<file path="src/rtl/uart_rx.sv">
// UART receiver: 2-flop synchronised line, runtime baud divisor, parity, 1/2 stop bits, break.
// Define UART_RX_MAJORITY_EN to take each bit as the 2-of-3 vote of samples at count-1/0/+1.
module uart_rx (
  input  logic        clk,
  input  logic        rst,
  input  logic        i_rx,
  input  logic        i_rx_en,
  input  logic [15:0] i_baudrate,
  input  logic [1:0]  i_parity_mode,
  input  logic        i_frame_mode,
  output logic [7:0]  o_data,
  output logic        o_data_valid,
  input  logic        i_ready,
  output logic        o_rx_state,
  output logic        o_rx_break,
  output logic        o_parity_err,
  output logic        o_frame_err,
  output logic        o_overrun
);

  typedef enum logic [2:0] {StIdle, StStart, StData, StParity, StStop, StBrk} state_e;

  state_e      state_q, state_d;
  logic        rx_meta_q, rx_sync_q, rx_prev_q;
  logic [15:0] cnt_q, cnt_d, n_q, n_d;
  logic [15:0] target, sample_at, cnt_reload;
  logic [2:0]  bit_idx_q, bit_idx_d;
  logic [7:0]  shift_q, shift_d, data_q, data_d;
  logic [1:0]  par_mode_q, par_mode_d;
  logic        two_stop_q, two_stop_d, par_bit_q, par_bit_d;
  logic        stop_idx_q, stop_idx_d, stop_err_q, stop_err_d;
  logic        valid_q, valid_d, rx_state_q;
  logic        brk_q, brk_d, perr_q, perr_d, ferr_q, ferr_d, ovr_q, ovr_d;
  logic        tick, bit_val, has_par, complete, frame_bad;

  // Start bit is judged at mid-bit; every later bit one full period after the previous.
  assign target  = (state_q == StStart) ? ({1'b0, n_q[15:1]} - 16'd1) : (n_q - 16'd1);
  assign has_par = par_mode_q[0] ^ par_mode_q[1];

`ifdef UART_RX_MAJORITY_EN
  logic s_early_q, s_mid_q;

  always_ff @(posedge clk) begin
    if (rst) begin
      s_early_q <= 1'b1;
      s_mid_q   <= 1'b1;
    end else begin
      if (cnt_q == target - 16'd1) s_early_q <= rx_sync_q;
      if (cnt_q == target)         s_mid_q   <= rx_sync_q;
    end
  end

  // Decision lands one clock after nominal, so the counter restarts at 1 to keep the pitch.
  assign sample_at  = target + 16'd1;
  assign cnt_reload = 16'd1;
  assign bit_val    = (s_early_q & s_mid_q) | (s_early_q & rx_sync_q) | (s_mid_q & rx_sync_q);
`else
  assign sample_at  = target;
  assign cnt_reload = 16'd0;
  assign bit_val    = rx_sync_q;
`endif

  assign tick = (cnt_q == sample_at);

  always_comb begin
    state_d    = state_q;
    cnt_d      = cnt_q + 16'd1;
    n_d        = n_q;
    bit_idx_d  = bit_idx_q;
    shift_d    = shift_q;
    par_mode_d = par_mode_q;
    two_stop_d = two_stop_q;
    par_bit_d  = par_bit_q;
    stop_idx_d = stop_idx_q;
    stop_err_d = stop_err_q;
    data_d     = data_q;
    valid_d    = valid_q & ~i_ready;
    brk_d      = 1'b0;
    perr_d     = 1'b0;
    ferr_d     = 1'b0;
    ovr_d      = 1'b0;
    complete   = 1'b0;
    frame_bad  = 1'b0;

    if (!i_rx_en) begin
      state_d = StIdle;
      cnt_d   = 16'd0;
    end else begin
      unique case (state_q)
        StIdle: begin
          cnt_d = 16'd0;
          if (rx_prev_q && !rx_sync_q) begin
            state_d    = StStart;
            bit_idx_d  = 3'd0;
            n_d        = (i_baudrate < 16'd4) ? 16'd4 : i_baudrate;
            par_mode_d = i_parity_mode;
            two_stop_d = i_frame_mode;
            par_bit_d  = 1'b0;
            stop_idx_d = 1'b0;
            stop_err_d = 1'b0;
          end
        end
        StStart: begin
          if (tick) begin
            cnt_d   = cnt_reload;
            state_d = bit_val ? StIdle : StData;
          end
        end
        StData: begin
          if (tick) begin
            cnt_d     = cnt_reload;
            shift_d   = {bit_val, shift_q[7:1]};
            bit_idx_d = bit_idx_q + 3'd1;
            if (bit_idx_q == 3'd7) state_d = has_par ? StParity : StStop;
          end
        end
        StParity: begin
          if (tick) begin
            cnt_d     = cnt_reload;
            par_bit_d = bit_val;
            state_d   = StStop;
          end
        end
        StStop: begin
          if (tick) begin
            cnt_d = cnt_reload;
            if (!stop_idx_q) begin
              if (!bit_val && shift_q == 8'h00 && !par_bit_q) begin
                brk_d   = 1'b1;
                state_d = StBrk;
              end else if (two_stop_q) begin
                stop_idx_d = 1'b1;
                stop_err_d = ~bit_val;
              end else begin
                complete  = 1'b1;
                frame_bad = ~bit_val;
              end
            end else begin
              complete  = 1'b1;
              frame_bad = stop_err_q | ~bit_val;
            end
          end
        end
        StBrk: begin
          cnt_d = 16'd0;
          if (rx_sync_q) state_d = StIdle;
        end
        default: state_d = StIdle;
      endcase
    end

    if (complete) begin
      state_d = StIdle;
      ferr_d  = frame_bad;
      perr_d  = has_par & ((^{shift_q, par_bit_q}) != (par_mode_q == 2'b01));
      if (valid_q && !i_ready) begin
        ovr_d = 1'b1;
      end else begin
        data_d  = shift_q;
        valid_d = 1'b1;
      end
    end
  end

  always_ff @(posedge clk) begin
    if (rst) begin
      rx_meta_q  <= 1'b1;
      rx_sync_q  <= 1'b1;
      rx_prev_q  <= 1'b1;
      state_q    <= StIdle;
      cnt_q      <= 16'd0;
      n_q        <= 16'd4;
      bit_idx_q  <= 3'd0;
      shift_q    <= 8'h00;
      par_mode_q <= 2'b00;
      two_stop_q <= 1'b0;
      par_bit_q  <= 1'b0;
      stop_idx_q <= 1'b0;
      stop_err_q <= 1'b0;
      data_q     <= 8'h00;
      valid_q    <= 1'b0;
      rx_state_q <= 1'b0;
      brk_q      <= 1'b0;
      perr_q     <= 1'b0;
      ferr_q     <= 1'b0;
      ovr_q      <= 1'b0;
    end else begin
      rx_meta_q  <= i_rx;
      rx_sync_q  <= rx_meta_q;
      rx_prev_q  <= rx_sync_q;
      state_q    <= state_d;
      cnt_q      <= cnt_d;
      n_q        <= n_d;
      bit_idx_q  <= bit_idx_d;
      shift_q    <= shift_d;
      par_mode_q <= par_mode_d;
      two_stop_q <= two_stop_d;
      par_bit_q  <= par_bit_d;
      stop_idx_q <= stop_idx_d;
      stop_err_q <= stop_err_d;
      data_q     <= data_d;
      valid_q    <= valid_d;
      rx_state_q <= i_rx_en;
      brk_q      <= brk_d;
      perr_q     <= perr_d;
      ferr_q     <= ferr_d;
      ovr_q      <= ovr_d;
    end
  end

  assign o_data       = data_q;
  assign o_data_valid = valid_q;
  assign o_rx_state   = rx_state_q;
  assign o_rx_break   = brk_q;
  assign o_parity_err = perr_q;
  assign o_frame_err  = ferr_q;
  assign o_overrun    = ovr_q;

endmodule

</file>
<file path="config.mk">
export PLATFORM = ihp-sg13g2
export DESIGN_NAME = uart_rx
export DESIGN_NICKNAME = d
export VERILOG_FILES = /design/src/rtl/uart_rx.sv
export SDC_FILE = /design/constraint.sdc
export NUM_CORES = 1
export LEC_CHECK = 0
export BUFFER_PORTS_ARGS = -buffer_cell sg13g2_buf_4
export CORE_MARGIN = 22
export CORE_UTILIZATION = 55
export CTS_BUF_LIST = sg13g2_buf_4
export CTS_CLUSTER_DIAMETER = 60
export DETAILED_ROUTE_END_ITERATION = 10
export PLACE_DENSITY = 0.83
export SYNTH_ARGS = -nofsm -noshare
export SYNTH_HDL_FRONTEND = slang
export SYNTH_SLANG_ARGS = --single-unit
</file>
<file path="constraint.sdc">
create_clock -name clk -period 2.3 [get_ports clk]
set_input_delay 0.46 -clock clk [delete_from_list [all_inputs] [get_ports clk]]
set_output_delay 0.46 -clock clk [all_outputs]
set_load 0.02 [all_outputs]
</file>
==> results.md, run 1 <==
- The count of final hold-check violations is 0.
- Of all nets on the critical path, the largest fanout is 8.
- The Yosys warning count is 1.
- The cell-internal power is 1.99 mW.
- Once detail routing completed, the nets flagged for antenna violations numbered 0.
- The maximum clock rate is roughly 450 MHz.
- The vertical die dimension is around 170 um.
- By area the synthesized netlist is led by dfrbpq_1 40%, nand2_1 5.8%, a21oi_1 5.7%.
- The global-route wire length before repair is ~26,000 um.
- The worst-case headroom to the max-slew limit is between 80% and 90%.
- The flow ran to the end, but the final reports show violations.
- Summed over all instances, the cell type with the most area after synthesis is dfrbpq_1.
- The buffer levels on the longest clock path is 2.
- Entering global routing, the biggest net connects 17 pins.
- The number of sinks on the clock net is between 60 and 70.
- The max-fanout violation count is 1.
- STA classifies the critical path endpoint as a register.
- The share of the cycle needed by the critical path after routing is between 90% and 100%.
- The endpoint with the worst hold slack is bit_val.
- The area growth from synthesis to layout is 15.9%.
- The critical path in this run is classified as reg -> reg.
- The DRC violation total after the first TritonRoute iteration is 400.
- For this block, the via count after detailed routing is between 4k and 5k.
- The power per standard cell area is 249 mW/mm^2.
- The initial utilization of the core area, before any placement, comes to a little under three fifths.
- Combinational cells account for approximately 8.0% of the total power.
- For this design the total switching power over the nets is roughly 430 uW.
- The area of the die is approximately 0.028 mm^2.
- The row count is 32.
- The H-tree was split into 4 levels.
- TritonCTS created 17 clock buffers.
- For this run, design rule violations remaining after detail routing come to 0.
- At the worst endpoint, the arrival time is ~2.4 ns.
- Pin placement for this block handled 38 I/O pins.
- At the end of routability-driven placement, the weighted congestion stood at 0.534.
- Across every metal layer, demand over resource in global routing totals between 8 and 9%.
- The end of the worst register-to-register path is stop_err_q.
- After technology mapping, the gate count stands at 579.
- The portion of total power attributed to the clock network is between 20% and 30%.
- After detailed routing, the number of vias per cell comes to about 6.2.
- The post-route netlist has 10.9% of its cells at a drive strength greater than 1.
- In the post-route analysis, the smallest setup slack over all paths is about 0.087 ns.
- The horizontal die dimension is 168 um.
- The analysis attributes to cell leakage a power of around 370 nW.
- The critical path data required time is roughly 2.5 ns.
- Before CTS, the worst setup slack after placement is -0.0453 ns.
- The cell at the root of the clock tree is buf_4.
- For flop-to-flop paths, the worst setup slack is approximately 0.087 ns.
- The fraction of power spent switching nets is 17.9%.
- The average wire per cell in the routed design is roughly 23 um.
- The final setup TNS is 0 ns.
- The final clock skew is 0.00839 ns.
- The average size of a mapped cell is roughly 15 um^2.
- The number of setup violations in the final report is 0.
- For the pin with the worst max-slew slack, the measured transition is 0.269 ns.
- IR analysis of the VDD net gives a maximum drop of just under 7000 uV.
- The unique cell type count in the Yosys netlist is 37.
- The inserted tap cell count is 0.
- The share of the synthesized area in the top cell type is between 40% and 50%.
- The number of global-route vias before repair came to roughly 4.2k.
- The aggregate routed wire length is ~17,000 um.
- The final net count is 738.
- The share of total power dissipated in sequential elements is around 68%.
- The number of cells on the worst reg-to-reg path is 12.
- The synthesized netlist occupies a cell area of around 0.0084 mm^2.
- The number of max-slew violations in the final report is 0.
- The beginning of the worst hold path is rx_meta_q.
- The startpoint class of the critical path is a register.
- The clock slew seen by the registers of the worst setup and hold paths is 0.05 ns.
- The first-pass iteration count of the detailed router is 5.
- The residual overflow from global routing is 0.
- The initial antenna violation count came to 0.
- The total core area is 0.0149 mm^2.
- The TritonCTS clock tree is done.
- The sequential element share of the synthesized area is roughly two fifths.
- The final HPWL from detailed placement is approximately 13,000 um.
- The final reports fail on fanout limit.
- Across the run, the number of max-cap violations was 0.
- The clock insertion delay at the later pin of the skew report is between 0.2 and 0.3 ns.
- Synthesis inferred 69 register bits.
- The number of fillers in the final layout is between 700 and 800.
- The post-layout total power is around 2.4 mW.
- For this run, the leading register cell type out of synthesis is dfrbpq_1.
- The count of buffers added on input and output ports is 37.
- The repair_antennas step left the layout with diodes totalling 0.
- The minimum period implied by the final worst setup slack is roughly 2.2 ns.
- The startpoint identified for the worst register-to-register timing path is state_q[0].
- Counting instances, the worst hold path has a depth of 1.
- The classification of the worst-slack hold path is reg -> reg.
## worst max-delay path by stage
| stage | from | end | slack [ns] | cells after the start |
|---|---|---|---|---|
| 2_1_floorplan | n_q[4] | shift_q[6] | 0.29 | 14 |
| 3_3_place_gp | n_q[5] | stop_err_q | 0.04 | 12 |
| 3_5_place_dp | n_q[5] | state_q[2] | -0.05 | 11 |
| 4_1_cts | n_q[2] | stop_err_q | 0.02 | 12 |
| 5_1_grt | state_q[0] | stop_err_q | -0.04 | 14 |
| 6_report | state_q[0] | stop_err_q | 0.09 | 12 |
## state kept, by name, summed over array words and instances, names as in the netlist, 2 cells and up
signal and cells:
cnt_q 16, n_q 16, o_data 8, shift_q 8, bit_idx_q 3, state_q 3, par_mode_q 2
## layout make-up
class	instances	area [um^2]	area share, %
multi-input cells	435	4390	44.9
flip-flops and latches	69	3380	34.6
repair buffers	101	1080	11.0
tie cells	69	501	5.13
clock buffers	17	247	2.53
inverters	21	116	1.19
clock inverters	11	59.9	0.613
## synth_stat cells (3+ instances only)
cell / number
buf_1: 27
nor2_1: 60
or4_1: 4
or2_1: 8
a221oi_1: 12
mux2_1: 13
inv_1: 20
and2_1: 13
and3_1: 8
o21ai_1: 26
nand4_1: 14
nor3_1: 15
buf_4: 10
nand2_1: 67
buf_2: 10
buf_8: 6
nor2b_1: 20
xnor2_1: 28
nand3_1: 17
and4_1: 6
a22oi_1: 6
a21oi_1: 53
nand3b_1: 3
nand2b_1: 21
xor2_1: 10
dfrbpq_1: 69
nor4_1: 15
a21o_1: 7
## critical path, stage by stage (launching register included)
cell      delay, ns
dfrbpq_1       0.22
nor2b_2        0.22
and3_1         0.22
nor4_1         0.08
or4_1          0.22
a21o_1         0.12
a221oi_1       0.15
and4_2         0.27
buf_4          0.15
buf_1          0.11
nand3b_1       0.13
nor3_1         0.11
a21o_1         0.09
## repair_timing
action	in CTS	in global routing
resized for setup	2	8
setup endpoints to repair	11	31
hold buffers	0	0
hold endpoints to repair	0	0
pin swaps	1	5
setup buffers	1	10
## logic make-up (layout without fill, tap and decap cells)
group | after synthesis | after routing | share of synthesized area [%]
AOI/OAI and AO/OA | 105 | 105 | 12.6
xor gates and xnor gates | 38 | 38 | 6.54
buffers and inverters | 74 | 150 | 8.18
DFF | 69 | 69 | 40.1
muxes | 14 | 14 | 3.25
other | 1 | 69 | 0.0861
and+or+nand+nor | 278 | 278 | 29.3
## metal layers
metal,up-vias,wire (um),global-route usage [%],part of all wire [%]
Metal4,5,1380,0.674,8.2
Metal2,1981,9020,22.0,54
Metal3,267,6360,10.9,38
Metal5,-,24,0,0.14
Metal1,2224,-,-,-
## power groups by stage
| stage | Clock [mW] | Combinational, mW | Sequential (mW) |
|---|---|---|---|
| finish | 0.594 | 0.195 | 1.64 |
| global placement | 0 | 0.175 | 1.66 |
| global route | 0.659 | 0.212 | 1.64 |
| floorplan | 0 | 0.133 | 1.65 |
| CTS | 0.611 | 0.183 | 1.64 |
| detailed placement | 0 | 0.181 | 1.66 |
## stage by stage
step | hold slack, ns | std cells | area (um^2) | utilization [%]
floorplan | 0.266 | 647 | 8920 | -
global placement | 0.272 | 684 | 9320 | 62.5
detailed placement | 0.274 | 684 | 9320 | 62.5
CTS | 0.289 | 713 | 9650 | 64.7
global route | 0.291 | 723 | 9770 | 65.5
finish | 0.287 | 723 | 9770 | 65.5
## cells in the final DEF (no fill, tap or decap), drive strengths merged, types with 21 or more instances in the layout
master,n
tiehi,69
dfrbpq,69
nand2,69
xnor2,28
nor2b,21
inv,32
nand2b,21
a21oi,54
o21ai,26
buf,118
nor2,61
Note: power is estimated with default switching activity, not from simulation.
==> inputs of run 2 (changes only) <==
--- a/config.mk
+++ b/config.mk
@@ -6,12 +6,15 @@
 export NUM_CORES = 1
 export LEC_CHECK = 0
 export BUFFER_PORTS_ARGS = -buffer_cell sg13g2_buf_4
+export CELL_PAD_IN_SITES_DETAIL_PLACEMENT = 1
+export CELL_PAD_IN_SITES_GLOBAL_PLACEMENT = 2
 export CORE_MARGIN = 22
-export CORE_UTILIZATION = 55
+export CORE_UTILIZATION = 40
 export CTS_BUF_LIST = sg13g2_buf_4
 export CTS_CLUSTER_DIAMETER = 60
 export DETAILED_ROUTE_END_ITERATION = 10
-export PLACE_DENSITY = 0.83
+export PLACE_DENSITY = 0.91
+export SLEW_MARGIN = 20
 export SYNTH_ARGS = -nofsm -noshare
 export SYNTH_HDL_FRONTEND = slang
 export SYNTH_SLANG_ARGS = --single-unit
==> run 2 against run 1 <==
Against the previous run: the flow still finishes with violations (fanout limit); power is 0.15% higher; core utilization is 19 points lower; clock skew is 0.0014 ns lower; hold slack better by 0.0030 ns; combinational power hardly changed; critical path depth stayed put; sequential power hardly changed; via count is 5.4% lower; first-iteration DRC count is 43% lower; flip-flop and latch count stayed put; non-clock buffer count is 3 higher; routed wire length is 7.7% higher; critical endpoint unchanged; largest cell class unchanged; largest power group unchanged.
==> results.md, run 2 (synthesis results as in run 1) <==
- The arrival time at the worst endpoint is 2.33 ns (was 2.38 ns).
- The maximum clock rate is 462 MHz (was 452 MHz).
- The average wire per cell in the routed design is 24.9 um (was 23.2 um).
- The final clock skew is 0.00697 ns (was 0.00839 ns).
- The final HPWL from detailed placement is 14,300 um (was 12,800 um).
- Commonest non-fill, non-tap cells in the layout: 69 x dfrbpq_1, 69 x tiehi, 67 x nand2_1 (unchanged).
- Failing checks: fanout limit (unchanged).
- The reg-to-reg startpoint is state_q[2] (was state_q[0]).
- The number of max-slew violations in the final report came to 0 (unchanged).
- The total number of vias is 4,237 (was 4,477).
- The row count is 38 (was 32).
- The first-pass iteration count of the detailed router is 4 (was 5).
- The final net count came to 741 (was 738).
- The initial antenna violation count is 0 (unchanged).
- The all-layer global routing usage was 7.02% (was 8.04%).
- The endpoint with the worst hold slack is bit_val (unchanged).
- The share of the cycle needed by the critical path after routing was 94.1% (was 96.2%).
- The antenna cell count is 0 (unchanged).
- The number of setup violations in the final report was 0 (unchanged).
- The top-level I/O count was 38 (unchanged).
- Result of the run: finished with violations (unchanged).
- The cell depth of the worst min-delay path is 1 (unchanged).
- The number of instances in the placed design is 694 (was 684).
- The starting density of the core was 40.5% (was 56.5%).
- The largest voltage drop on the vdd net is 4680 uV (was 6810 uV).
- The end of the worst register-to-register path is stop_err_q (unchanged).
- The startpoint class of the critical path is a register (unchanged).
- The cell with the biggest individual delay on the critical path is and4_2 (unchanged).
- Biggest registers after layout: cnt_q (16), n_q (16) (unchanged).
- The total buffers and inverters traversed by the critical path is 2 (unchanged).
- The number of buffers created by CTS is 17 (unchanged).
- The critical path's top delay family is simple AND/OR/NAND/NOR gates (unchanged).
- The logic depth of the worst register-to-register path is 12 (unchanged).
- The largest net degree at the start of global routing was 17 (unchanged).
- The number of standard cells in the final layout excluding fillers is 726 (was 723).
- The number of fillers in the final layout is 1,513 (was 769).
- Cell chain of the critical path: nand2b_1, buf_1, nor2_2, mux2_1, xnor2_1, mux2_1, and3_1, and4_2, buf_2, nand3b_1, nor3_1, a21o_1 (was nor2b_2, and3_1, nor4_1, or4_1, a21o_1, a221oi_1, and4_2, buf_4, buf_1, nand3b_1, nor3_1, a21o_1).
- The max-fanout violation count is 1 (unchanged).
- The number of global-route vias before repair was 4,560 (was 4,176).
- The hold-fix buffer count after cts is 0 (unchanged).
- The cell with the most instances on the worst path was mux2_1 (was a21o_1).
- The weighted congestion reported at the end of routability-driven placement is 0.505 (was 0.534).
- The leakage power was 656 nW (was 366 nW).
- The type of the worst setup path is reg -> reg (unchanged).
- The post-place setup slack was -0.0258 ns (was -0.0453 ns).
- The proportion of layout cells with a drive suffix above 1 is 11.0% (was 10.9%).
- The critical path data required time was 2.47 ns (about the same).
- The TritonCTS clock tree is done (unchanged).
- The area taken by flip-flops and latches is 0.00338 mm^2 (unchanged).
- The largest fanout on the critical path was 8 (unchanged).
- The number of antenna-violating nets in the routed design is 0 (unchanged).
- The clock insertion delay at the later pin of the skew report was 0.29 ns (about the same).
- The area of the die is 0.0358 mm^2 (was 0.0282 mm^2).
- The worst-case headroom to the max-slew limit is 85.1% (was 89.3%).
- The beginning of the worst hold path is rx_meta_q (unchanged).
- The aggregate routed wire length came to 18,100 um (was 16,800 um).
- The measured slew at the worst slew-check pin is 0.375 ns (was 0.269 ns).
- The buffer levels on the longest clock path is 2 (unchanged).
- The number of sinks on the clock net is 69 (unchanged).
- The clock slew seen by the registers of the worst setup and hold paths was 0.05 ns (about the same).
- The critical path capture point type is a register (unchanged).
- The area growth from synthesis to layout came to 15.9% (unchanged).
- The number of DRC violations after detailed routing is 0 (unchanged).
- The vertical die dimension is 189 um (was 168 um).
- The DRC violation total after the first TritonRoute iteration came to 228 (was 400).
- The inserted tap cell count is 0 (unchanged).
- The power per standard cell area is 249 mW/mm^2 (about the same).
- The horizontal die dimension is 189 um (was 168 um).
- The classification of the worst-slack hold path is reg -> reg (unchanged).
- The area of the multi-input gates came to 0.00437 mm^2 (was 0.00439 mm^2).
- The minimum period implied by the final worst setup slack came to 2.16 ns (was 2.21 ns).
- The residual overflow from global routing is 0 (unchanged).
- The global-route wire length before repair is 29,500 um (was 26,300 um).
- The largest stage delay on the critical path is 0.25 ns (was 0.27 ns).
- The level count of the clock H-tree was 4 (unchanged).
- The number of maximum-capacitance constraint violations is 0 (unchanged).
- The average vias per placed instance is 5.84 (was 6.19).
- The worst setup slack for register-to-register paths is 0.14 ns (was 0.09 ns).
- The number of port buffers came to 37 (unchanged).
- The cell at the root of the clock tree is buf_4 (unchanged).
- The total core area came to 0.0208 mm^2 (was 0.0149 mm^2).
- The final setup slack of the worst path is 0.136 ns (was 0.0873 ns).
- The count of final hold-check violations came to 0 (unchanged).
==> run 2: cell count changes in the layout (fill, tap and decap cells not counted), moves of 2 or more <==
cell,change
buf_4,+2
nor4_1,+2
buf_2,+3
nor4_2,-2
==> run 2: how the worst max path moves through the flow <==
| stage | start | to | slack [ns] | cells after the start |
|---|---|---|---|---|
| 6_report | state_q[2] | stop_err_q | 0.14 | 12 |
| 4_1_cts | state_q[0] | o_data[6] | 0.007 | 13 |
| 3_5_place_dp | state_q[0] | o_data[5] | -0.03 | 13 |
| 5_1_grt | n_q[5] | shift_q[7] | -0.03 | 12 |
| 3_3_place_gp | state_q[0] | state_q[1] | 0.06 | 14 |
| 2_1_floorplan | n_q[4] | shift_q[6] | 0.29 | 14 |
==> run 2: area by class of cell <==
type	instances	area share, %
inverters	21	1.19
multi-input cells	435	44.7
tie cells	69	5.13
repair buffers	104	11.3
clock buffers	17	2.53
flip-flops and latches	69	34.6
clock inverters	11	0.613
==> run 2: report_power, final <==
part | switching (mW) | internal [mW] | total (mW)
logic | 0.116 | 0.0804 | 0.196
registers | 0.00868 | 1.63 | 1.64
clock network | 0.314 | 0.283 | 0.598
total | 0.439 | 1.99 | 2.43
==> run 2: per-stage QoR <==
| stage | utilization [%] | setup TNS (ns) | instance area, um^2 | hold WS (ns) | total power, mW |
|---|---|---|---|---|---|
| floorplan | - | 0 | 8920 | 0.266 | 1.79 |
| global placement | 45.1 | 0 | 9390 | 0.274 | 1.84 |
| detailed placement | 45.1 | -0.0634 | 9390 | 0.275 | 1.85 |
| CTS | 46.6 | 0 | 9700 | 0.293 | 2.45 |
| global route | 46.9 | -0.171 | 9770 | 0.291 | 2.53 |
| finish | 46.9 | 0 | 9770 | 0.290 | 2.43 |
==> run 2: worst register-to-register path, stage by stage (launching register included) <==
cell and delay (ns):
dfrbpq_1 0.21, nand2b_1 0.17, buf_1 0.12, nor2_2 0.17
mux2_1 0.22, xnor2_1 0.12, mux2_1 0.15, and3_1 0.12
and4_2 0.25, buf_2 0.15, nand3b_1 0.13, nor3_1 0.13
a21o_1 0.11
==> run 2: routing by layer <==
| layer | share of wire, % | global-route usage, % | routed length, um | up-vias |
|---|---|---|---|---|
| Metal1 | - | - | - | 2239 |
| Metal2 | 59 | 19.6 | 10800 | 1898 |
| Metal3 | 37 | 9.61 | 6730 | 96 |
| Metal4 | 3.2 | 0.0877 | 574 | 4 |
| Metal5 | 0.11 | 0 | 19 | - |
==> run 2: timing repair <==
action,4_1_cts,5_1_grt
pin swaps,0,5
gates resized for setup,1,8
setup buffers,0,4
endpoints found under the setup margin,11,46
==> inputs of run 3 (changes only) <==
==> constraint.sdc (replaced) <==
create_clock -name clk -period 2.3 [get_ports clk]
set_input_delay 0.23 -clock clk [delete_from_list [all_inputs] [get_ports clk]]
set_output_delay 0.23 -clock clk [all_outputs]
set_load 0.02 [all_outputs]
==> run 3 against run 2 <==
Against the previous run: the flow still finishes with violations (fanout limit); critical path depth up 3; cell area up 0.13%; register-to-register slack worse by 0.02 ns; global-route usage up 0.063 points; highest routed layer is now Metal4.
==> results.md, run 3 (synthesis results as in run 1) <==
- The start point of the critical path is state_q[0] (was state_q[2]).
- The power per standard cell area is 249 mW/mm^2 (about the same).
- The starting density of the core came to 40.5% (unchanged).
- The cell area reported after detailed placement is 0.00939 mm^2 (unchanged).
- The all-layer global routing usage came to 7.08% (was 7.02%).
- The total core area came to 0.0208 mm^2 (unchanged).
- The total number of vias is 4,259 (was 4,237).
- The post-route core utilization is 47.0% (was 46.9%).
- The summed area of non-filler cells in the final layout is 0.00978 mm^2 (was 0.00977 mm^2).
- The post-place setup slack was -0.0387 ns (was -0.0258 ns).
- The type of the worst setup path is reg -> reg (unchanged).
- The first-pass iteration count of the detailed router was 4 (unchanged).
- The clock insertion delay at the later pin of the skew report is 0.30 ns (was 0.29 ns).
- The top-level I/O count was 38 (unchanged).
- The logic depth of the worst register-to-register path is 15 (was 12).
- The largest stage delay on the critical path came to 0.25 ns (about the same).
- The hold-fix buffer count after cts is 0 (unchanged).
- Cell chain of the critical path: nor2b_2, buf_8, nand2_2, buf_2, buf_2, nand3_1, nand4_1, xnor2_1, and2_1, and4_2, buf_4, buf_1, nand2b_1, o21ai_1, a21oi_1 (was nand2b_1, buf_1, nor2_2, mux2_1, xnor2_1, mux2_1, and3_1, and4_2, buf_2, nand3b_1, nor3_1, a21o_1).
- The largest net degree at the start of global routing is 17 (unchanged).
- The largest fanout on the critical path is 7 (was 8).
- The number of port buffers came to 37 (unchanged).
- The largest voltage drop on the vdd net came to 2520 uV (was 4680 uV).
- The residual overflow from global routing is 0 (unchanged).
- The final clock skew is 0.0101 ns (was 0.00697 ns).
- The count of final hold-check violations is 0 (unchanged).
- The critical path data required time was 2.47 ns (about the same).
- The number of sinks on the clock net is 69 (unchanged).
- The number of setup violations in the final report is 0 (unchanged).
- The inserted tap cell count is 0 (unchanged).
- Failing checks: fanout limit (unchanged).
- The max-fanout violation count came to 1 (unchanged).
- The area growth from synthesis to layout is 16.1% (was 15.9%).
- The reg-to-reg startpoint is state_q[0] (was state_q[2]).
- The buffer levels on the longest clock path is 2 (unchanged).
- The proportion of layout cells with a drive suffix above 1 is 11.1% (was 11.0%).
- The number of max-slew violations in the final report came to 0 (unchanged).
- The beginning of the worst hold path is i_parity_mode[0] (was rx_meta_q).
- The antenna cell count came to 0 (unchanged).
- The share of the cycle needed by the critical path after routing is 95.1% (was 94.1%).
- The startpoint class of the critical path is a register (unchanged).
- The number of buffers created by CTS is 17 (unchanged).
- The average vias per placed instance is 5.86 (was 5.84).
- The number of antenna-violating nets in the routed design came to 0 (unchanged).
- The critical path capture point type is a register (unchanged).
- Result of the run: finished with violations (unchanged).
- The average wire per cell in the routed design was 25.1 um (was 24.9 um).
- The Metal2 layer wirelength in the final routing is 10,900 um (was 10,800 um).
- The number of instances in the placed design came to 694 (unchanged).
- The number of maximum-capacitance constraint violations came to 0 (unchanged).
- The number of global-route vias before repair is 4,423 (was 4,560).
- The area of the die came to 0.0358 mm^2 (unchanged).
- The row count is 38 (unchanged).
- The cell with the biggest individual delay on the critical path was and4_2 (unchanged).
- The number of DRC violations after detailed routing is 0 (unchanged).
- The measured slew at the worst slew-check pin was 0.378 ns (was 0.375 ns).
- The classification of the worst-slack hold path is in -> reg (was reg -> reg).
- The initial antenna violation count came to 0 (unchanged).
- The number of fillers in the final layout is 1,540 (was 1,513).
- The final net count is 742 (was 741).
- Commonest non-fill, non-tap cells in the layout: 69 x dfrbpq_1, 69 x tiehi, 67 x nand2_1 (unchanged).
- The cell depth of the worst min-delay path is 3 (was 1).
- The global-route wire length before repair came to 29,200 um (was 29,500 um).
- Setup repair after global routing could not meet its margin everywhere.
- The cell with the most instances on the worst path is buf_2 (was mux2_1).
- The final HPWL from detailed placement was 14,400 um (was 14,300 um).
- The cell at the root of the clock tree is buf_4 (unchanged).
- The level count of the clock H-tree was 4 (unchanged).
- The routed wire length on Metal3 is 6860 um (was 6730 um).
- The DRC violation total after the first TritonRoute iteration is 237 (was 228).
- The maximum clock rate was 457 MHz (was 462 MHz).
- Biggest registers after layout: cnt_q (16), n_q (16) (unchanged).
- The number of standard cells in the final layout excluding fillers is 727 (was 726).
- The arrival time at the worst endpoint came to 2.35 ns (was 2.33 ns).
- The worst-case headroom to the max-slew limit is 84.9% (was 85.1%).
- The TritonCTS clock tree is done (unchanged).
- The minimum period implied by the final worst setup slack came to 2.19 ns (was 2.16 ns).
- The final setup slack of the worst path was 0.113 ns (was 0.136 ns).
- The aggregate routed wire length is 18,300 um (was 18,100 um).
- The horizontal die dimension came to 189 um (unchanged).
- The leakage power is 652 nW (was 656 nW).
- The vertical die dimension is 189 um (unchanged).
- The clock slew seen by the registers of the worst setup and hold paths is 0.04 ns (was 0.05 ns).
- The worst hold slack is 0.108 ns (was 0.290 ns).
- The weighted congestion reported at the end of routability-driven placement came to 0.500 (was 0.505).
- The sum of Metal4 wire segment lengths after detailed routing is 505 um (was 574 um).
[run 3: cell count changes in the layout (fill, tap and decap cells not counted), sizes merged]
cell	delta
buf	+1
[run 3: worst paths after layout]
path | end | slack, ns
max | state_q[1] | 0.11
min | par_mode_q[0] | 0.11
max reg2reg | state_q[1] | 0.11
min reg2reg | bit_val | 0.29
[run 3: routing by layer]
metal	track usage [%]	share of wire, %
Metal2	19.9	60
Metal4	0.125	2.8
Metal3	9.58	38
Metal5	0	0
[run 3: timing repair]
item / in CTS / in global routing
setup endpoints to repair: 13 / 44
resized for setup: 1 / 9
setup buffers: 2 / 3
pin swaps: 0 / 3
gates cloned: 0 / 0
[run 3: where the power goes]
part           internal, mW  total, mW  switching (mW)
Sequential             1.63       1.64         0.00883
Clock                 0.283      0.597           0.313
Combinational        0.0807      0.198           0.117
Total                  1.99       2.43           0.438
[run 3: worst max-delay path: cells and delay by family, from the launching register on]
kind	cells	cell delay (ns)
simple gates	7	0.92
buf+inv	5	0.64
compound gates	2	0.14
xor+xnor	1	0.14
flops	1	0.22
[run 3: layout make-up]
| cell class | count | area, um^2 | area share [%] |
|---|---|---|---|
| clock inverters | 11 | 59.9 | 0.612 |
| inverters | 21 | 116 | 1.19 |
| flip-flops and latches | 69 | 3380 | 34.6 |
| tie cells | 69 | 501 | 5.12 |
| multi-input cells | 435 | 4370 | 44.7 |
| repair buffers | 105 | 1110 | 11.3 |
| clock buffers | 17 | 247 | 2.52 |
[run 3: per-stage QoR]
step                      setup TNS [ns]  power (mW)
after floorplan                        0        1.79
after detailed placement          -0.104        1.85
after CTS                              0        2.45
final                                  0        2.43
after global routing             -0.0145        2.53
after global placement                 0        1.84
